===== src/rtl/branch_predictor.sv =====
// branch_predictor: direct-mapped BTB with saturating direction counters, mispredict detection and perf counters
module branch_predictor #(
  parameter int XLEN     = 32,
  parameter int IDX_BITS = 4,
  parameter int CNT_W    = 2
) (
  input  logic            clk,
  input  logic            rst_n,
  input  logic [XLEN-1:0] f_pc,
  output logic            f_pred_taken,
  output logic [XLEN-1:0] f_pred_target,
  input  logic            e_valid,
  input  logic [XLEN-1:0] e_pc,
  input  logic            e_is_br,
  input  logic            e_is_jump,
  input  logic            e_taken,
  input  logic [XLEN-1:0] e_target,
  input  logic            e_pred_taken,
  input  logic [XLEN-1:0] e_pred_target,
  output logic            e_mispredict,
  output logic [XLEN-1:0] e_redirect_pc,
  output logic [31:0]     perf_branches,
  output logic [31:0]     perf_mispred
);
  localparam int N  = 1 << IDX_BITS;
  localparam int TW = XLEN - IDX_BITS - 2;
  localparam logic [CNT_W-1:0] WNT = CNT_W'((1 << (CNT_W-1)) - 1);
  localparam logic [CNT_W-1:0] WT  = CNT_W'(1 << (CNT_W-1));
  localparam logic [CNT_W-1:0] MAX = '1;
  logic                v_q   [N];
  logic [TW-1:0]       tag_q [N];
  logic [XLEN-1:0]     tgt_q [N];
  logic [CNT_W-1:0]    ctr_q [N];
  logic [IDX_BITS-1:0] f_idx, e_idx;
  logic [TW-1:0]       f_tag, e_tag;
  logic                f_hit, e_hit, e_bj;
  always_comb begin
    f_idx         = f_pc[IDX_BITS+1:2];
    f_tag         = f_pc[XLEN-1:IDX_BITS+2];
    e_idx         = e_pc[IDX_BITS+1:2];
    e_tag         = e_pc[XLEN-1:IDX_BITS+2];
    f_hit         = v_q[f_idx] && tag_q[f_idx] == f_tag;
    e_hit         = v_q[e_idx] && tag_q[e_idx] == e_tag;
    e_bj          = e_is_br | e_is_jump;
    f_pred_taken  = f_hit & ctr_q[f_idx][CNT_W-1];
    f_pred_target = f_pred_taken ? tgt_q[f_idx] : f_pc + XLEN'(4);
    e_mispredict  = e_valid & (e_bj ? (e_pred_taken != e_taken) | (e_taken & (e_pred_target != e_target))
                                    : e_pred_taken);
    e_redirect_pc = e_bj & e_taken ? e_target : e_pc + XLEN'(4);
  end
  always_ff @(posedge clk or negedge rst_n) begin
    if (!rst_n) begin
      for (int i = 0; i < N; i++) begin
        v_q[i]   <= 1'b0;
        tag_q[i] <= '0;
        tgt_q[i] <= '0;
        ctr_q[i] <= WNT;
      end
      perf_branches <= '0;
      perf_mispred  <= '0;
    end else begin
      if (e_valid) begin
        if (e_is_jump || (e_is_br && e_taken && !e_hit)) begin
          v_q[e_idx]   <= 1'b1;
          tag_q[e_idx] <= e_tag;
          tgt_q[e_idx] <= e_target;
          ctr_q[e_idx] <= e_is_jump ? MAX : WT;
        end else if (e_is_br && e_hit) begin
          if (e_taken) tgt_q[e_idx] <= e_target;
          ctr_q[e_idx] <= e_taken ? (ctr_q[e_idx] == MAX ? MAX : ctr_q[e_idx] + 1'b1)
                                  : (ctr_q[e_idx] == '0 ? '0 : ctr_q[e_idx] - 1'b1);
        end else if (!e_bj && e_pred_taken && e_hit) begin
          v_q[e_idx] <= 1'b0;
        end
      end
      if (e_valid && e_bj) perf_branches <= perf_branches + 32'd1;
      if (e_mispredict) perf_mispred <= perf_mispred + 32'd1;
    end
  end
endmodule


===== config.mk =====
export PLATFORM = ihp-sg13g2
export DESIGN_NAME = branch_predictor
export DESIGN_NICKNAME = d
export VERILOG_FILES = /design/src/rtl/branch_predictor.sv
export SDC_FILE = /design/constraint.sdc
export NUM_CORES = 2
export LEC_CHECK = 0
export ABC_CLOCK_PERIOD_IN_PS = 3400
export BUFFER_PORTS_ARGS = -buffer_cell sg13g2_buf_2
export CELL_PAD_IN_SITES_DETAIL_PLACEMENT = 1
export CELL_PAD_IN_SITES_GLOBAL_PLACEMENT = 1
export CORE_MARGIN = 25
export CORE_UTILIZATION = 53
export CTS_BUF_LIST = sg13g2_buf_4 sg13g2_buf_8 sg13g2_buf_16
export DETAILED_ROUTE_END_ITERATION = 8
export GPL_ROUTABILITY_DRIVEN = 1
export HOLD_SLACK_MARGIN = 0.06
export PLACE_DENSITY = 0.81
export SLEW_MARGIN = 10
export SYNTH_ARGS = -nofsm -noshare
export SYNTH_HDL_FRONTEND = slang
export SYNTH_SLANG_ARGS = --single-unit

===== constraint.sdc =====
create_clock -name clk -period 3.4 [get_ports clk]
set_input_delay 0.34 -clock clk [delete_from_list [all_inputs] [get_ports clk]]
set_output_delay 0.34 -clock clk [all_outputs]
set_load 0.1 [all_outputs]

; After elaboration in Yosys (flattened, before gate mapping)
; Cells that the tools add are included.
; Widths: inputs -> output; s select.
[classes]
addsub = 6
n_lt_le_gt_ge = 3
eq_ne = 6
muxes = 48
bitwise = 11
n_reduce_logical = 20
[ops]
columns = cell, n
row1 = $mux 512, 3
row2 = $bwmux 512, 1
row3 = $bwmux 416, 1
row4 = $mux 32, 7
row5 = $bmux 26 s4, 2
row6 = $mux 26, 5
row7 = $bmux 32 s4, 1
row8 = $demux 32 s4, 1
row9 = $demux 26 s4, 1
row10 = $add 32x1->32 const B, 2
row11 = $add 32x3->32 const B, 2
row12 = $bwmux 32, 2
row13 = $eq 26x26->1, 2
row14 = $mux 16, 3
row15 = $ne 32x32->1, 1
row16 = $and 16x16->16, 1
row17 = $bmux 2 s4, 2
row18 = $mux 2, 8
row19 = $not 16->16, 1
row20 = $or 16x16->16, 1
row21 = $ge 5x5->1 const B, 2
row22 = $not 4->5, 2
row23 = $logic_and 1x1->1, 9
row24 = $bmux 1 s4, 2
row25 = other kinds (17), 32
[word_totals]
ff_bits = 1040
in_bits = 135
output_inout_bits = 130

; Longest topological paths before layout
[logic_depth]
depth_word = 11
mapped_depth = 19
depth_no_buf = 10

; Least setup slack after synthesis
; No wires, ideal clock.
[synth_timing]
path_type = input to output
startpoint = input port e_pc[5]
endpoint = output port e_redirect_pc[31]
t_arrival_ps = 2804
required_time_ps = 3060
slack_ps = 256
path_stages = 17
n_path_buf = 7
path_cell_list = buf_8 buf_16 and4_1 buf_8 and4_1 buf_8 nand4_1 buf_4 nor3_2 and4_1 buf_8 and3_2 buf_8 nand4_1 nor3_2 xnor2_1 a21oi_1
[synth_via]
elab_chain_len = 2
[synth_lines]
columns = element, line_no
row1 = start: declaration, 13  ; input logic [XLEN-1:0] e_pc,
row2 = $add 32x3->32, 49  ; e_redirect_pc = e_bj & e_taken ? e_target : e_pc + XLEN'(4);
row3 = $mux 32, 49
row4 = end: declaration, 21  ; output logic [XLEN-1:0] e_redirect_pc,
; No other way between the ends.

; Worst setup path after layout
[layout_timing]
startpoint = input port f_pc[2]
endpoint = output port f_pred_target[0]
[layout_via]
elab_chain_len = 8
elab_cells_between_ends = 17
[layout_lines]
columns = element, line_no
row1 = start: declaration, 9  ; input logic [XLEN-1:0] f_pc,
row2 = $not 4->5 (not written as such) *, "42, 45, 46"
row3 = $bmux 26 s4, 42  ; f_hit = v_q[f_idx] && tag_q[f_idx] == f_tag;
row4 = $mux 26 (not written as such) (2 in a row), 42
row5 = $eq 26x26->1, 42
row6 = $logic_and 1x1->1, 42
row7 = $and 1x1->1, 45  ; f_pred_taken = f_hit & ctr_q[f_idx][CNT_W-1];
row8 = $mux 32 *, 46  ; f_pred_target = f_pred_taken ? tgt_q[f_idx] : f_pc + XLEN'(4);
row9 = end: declaration, 11  ; output logic [XLEN-1:0] f_pred_target,
; Every way passes the cells marked *; elsewhere a longest branch is shown, timed or not. The select of a mux whose other input is x is not followed.

==> results.py <==
metrics = {
    "pwr": {
        "power_frac_clock_pct": 30.5,
        "switching_share_pct": 20.1,
        "max-vdd-ir-drop_mv": 5.54,
        "power_leakage_nw": 5030,
        "power.total_w": 0.0384,
        "seqPwrFrac_pct": 55.4,
        "switchingPower_w": 0.00770,
        "p_int_w": 0.0307,
        "combPwrFrac_pct": 14.1,
        "power_density_nw_per_um2": 338,
    },
    "cts": {
        "h-tree-depth": 5,
        "tritoncts": "built",
        "clk_pin_slew_ps": 20,
        "cts_buffers": 179,
        "cts-root-buf": "buf_16",
        "cts.sinks": 1040,
        "cts_buffer_depth": 4,
        "insertion_delay_ps": 420,
    },
    "worst_setup_path": {
        "crit_path_start_kind": "input pin",
        "cp_max_fo": 8,
        "path_class": "input pin to output pin",
        "endpoint_kind": "output pin",
        "critPathRequiredTime_ps": 3060,
        "arrival_ps": 2920,
    },
    "grt": {
        "antenna_found_initial": 3,
        "grt_remaining_overflow": 0,
        "grtUsageTotal_pct": 13.7,
        "grt_first_pass_wirelength_um": 355000,
        "grt_pass1_vias": 38400,
        "grt_start_max_net_pins": 17,
    },
    "status": {
        "violations": "fanout limit",
        "status": "complete, but fails checks",
    },
    "synthesis": {
        "ys_ff_latch": 1040,
        "syn_avg_cell_area_um2": 25.9,
        "synth-main-ff-cell": "dfrbpq_1",
        "netlist_area_um2": 98900,
        "ys_seq_area_share_pct": 51.5,
        "syn-instance-count": 3823,
        "synth_fp_nets": 3958,
        "ys_types": 36,
        "ys_warn_count": 1,
    },
    "final_layout": {
        "layout_common_cells": "1,068 x mux2_1, 1,040 x dfrbpq_1, 588 x buf_1",
        "area_growth_pct": 14.8,
        "fillCellCount": 9515,
        "fin_nets": 4696,
        "final_common_cell": "mux2_1",
        "antennaDiodeCount": 0,
        "drive_above_1_share_pct": 14.1,
    },
    "timing": {
        "clock_skew_ps": 17.9,
        "tns_ps": 0,
        "timing.fmax_mhz": 307,
        "slew-limit-headroom_pct": 77.9,
        "period_share_pct": 95.9,
        "worst_pin_slew_ps": 553,
        "hold_violations": 0,
        "drv_fanout": 1,
        "drv_slew": 0,
        "setup_violations": 0,
        "post-route-min-period_ps": 3260,
    },
    "die": {
        "taps": 0,
        "ios": 265,
        "die_area_um2": 232000,
        "die_height_um": 482,
        "core_area_um2": 184000,
        "initial_core_util_pct": 53.7,
        "die_w_um": 482,
        "row_count": 113,
    },
    "routing": {
        "ant_nets": 0,
        "initialDrtViolationCount": 2634,
        "drt-total-wl_um": 252000,
        "num_vias": 36700,
        "route.detailed.drc": 0,
        "wl_per_cell_um": 55.2,
        "vias_per_cell": 8.05,
        "dr.pass1.iters": 5,
    },
    "place": {
        "place_hpwl_um": 186000,
        "portBuffers": 264,
        "gp_congestion": 0.531,
    },
    "job": {
        "maxCapViolations": 0,
    },
    "min_path": {
        "min_path_type": "input pin to register",
    },
}
worst paths after layout:
check	from	end	slack (ps)	depth (start not counted)
min in group asynchronous	rst_n	tag_q[204]$_DFFE_PN0P_	250	1
max in group asynchronous	rst_n	tgt_q[142]$_DFFE_PN0P_	2000	6
max	f_pc[2]	f_pred_target[0]	140	18
min	e_pc[19]	tag_q[351]$_DFFE_PN0P_	180	2
max reg2reg	tag_q[335]$_DFFE_PN0P_	tag_q[101]$_DFFE_PN0P_	790	13
min reg2reg	perf_mispred[31]$_DFFE_PN0P_	perf_mispred[31]$_DFFE_PN0P_	280	1
flip-flops by register name, indices dropped and copies added (netlist names):
register       cells
ctr_q             32
v_q               16
perf_mispred      32
perf_branches     32
tag_q            416
tgt_q            512
final cells by class:
| cell class | count | area (µm²) | share of cell area (%) |
|---|---|---|---|
| flip-flops and latches | 1040 | 50900 | 44.9 |
| inverters | 53 | 290 | 0.256 |
| multi-input cells | 2265 | 42800 | 37.7 |
| clock buffers | 181 | 8210 | 7.23 |
| repair buffers | 1022 | 11200 | 9.89 |
power groups by stage:
stage | sequential, W | combinational, W | clock, W
after floorplan | 0.0210 | 0.00362 | 0
after global placement | 0.0212 | 0.00512 | 0
after detailed placement | 0.0212 | 0.00526 | 0
after CTS | 0.0212 | 0.00537 | 0.0116
after global routing | 0.0214 | 0.00570 | 0.0121
final | 0.0212 | 0.00542 | 0.0117
metal layers:
metal   track usage (%)  routed length [µm]  share of wire (%)  vias up
Metal1                -                   -                  -    16800
Metal2             33.6              131000                 52    18800
Metal3             21.5              110000                 44     1076
Metal4            0.784                9920                3.9       32
Metal5           0.0555                 469               0.19        -
cell usage after synthesis (all sizes together) (23+ instances only):
cell type / instances / share of area, %
mux4: 385 / 15
nand4: 36 / 0.40
mux2: 1071 / 20
buf: 465 / 5.0
nor2: 97 / 0.71
dfrbpq: 1040 / 52
inv: 53 / 0.29
nand2: 91 / 0.67
a22oi: 30 / 0.33
a21oi: 72 / 0.66
nor3: 23 / 0.23
xnor2: 129 / 1.9
nand2b: 37 / 0.34
and4: 23 / 0.34
o21ai: 37 / 0.34
xor2: 77 / 1.1
nand3: 53 / 0.49
cell families after synthesis:
group           share of synthesized area [%]
compound gates                           1.57
xor+xnor                                 3.02
buf+inv                                  5.26
flops                                    51.5
mux                                      34.5
simple gates                             4.11
what timing repair did:
action	CTS	global route
resized for setup	14	33
pin swaps	3	7
setup buffers	0	2
hold endpoints to repair	3	2
setup endpoints to repair	33	31
hold buffers	2	2
stage by stage:
| step | area, µm² | hold WS [ps] | cells | worst slack (ps) | util [%] |
|---|---|---|---|---|---|
| 3_3_place_gp | 105000 | 265 | 4372 | 52.2 | 57.0 |
| 5_1_grt | 114000 | 62.6 | 4561 | -16.1 | 61.6 |
| 3_5_place_dp | 105000 | 272 | 4374 | -196 | 57.0 |
| 6_report | 114000 | 182 | 4561 | 140 | 61.6 |
| 4_1_cts | 113000 | 62.5 | 4557 | 4.50 | 61.5 |
| 2_1_floorplan | 98900 | 284 | 3823 | 256 | - |
worst max-delay path, cell delays in order:
cell and delay (ps):
buf_4 110, buf_8 90, buf_4 130, buf_4 140
buf_4 150, mux4_1 260, nor2b_1 90, a21oi_1 100
o21ai_1 90, xnor2_1 200, nand4_1 180, nor4_2 140
nand4_1 170, buf_4 140, buf_4 130, buf_1 150
mux2_2 190, buf_16 100
Power figures use the tool's default switching activity.
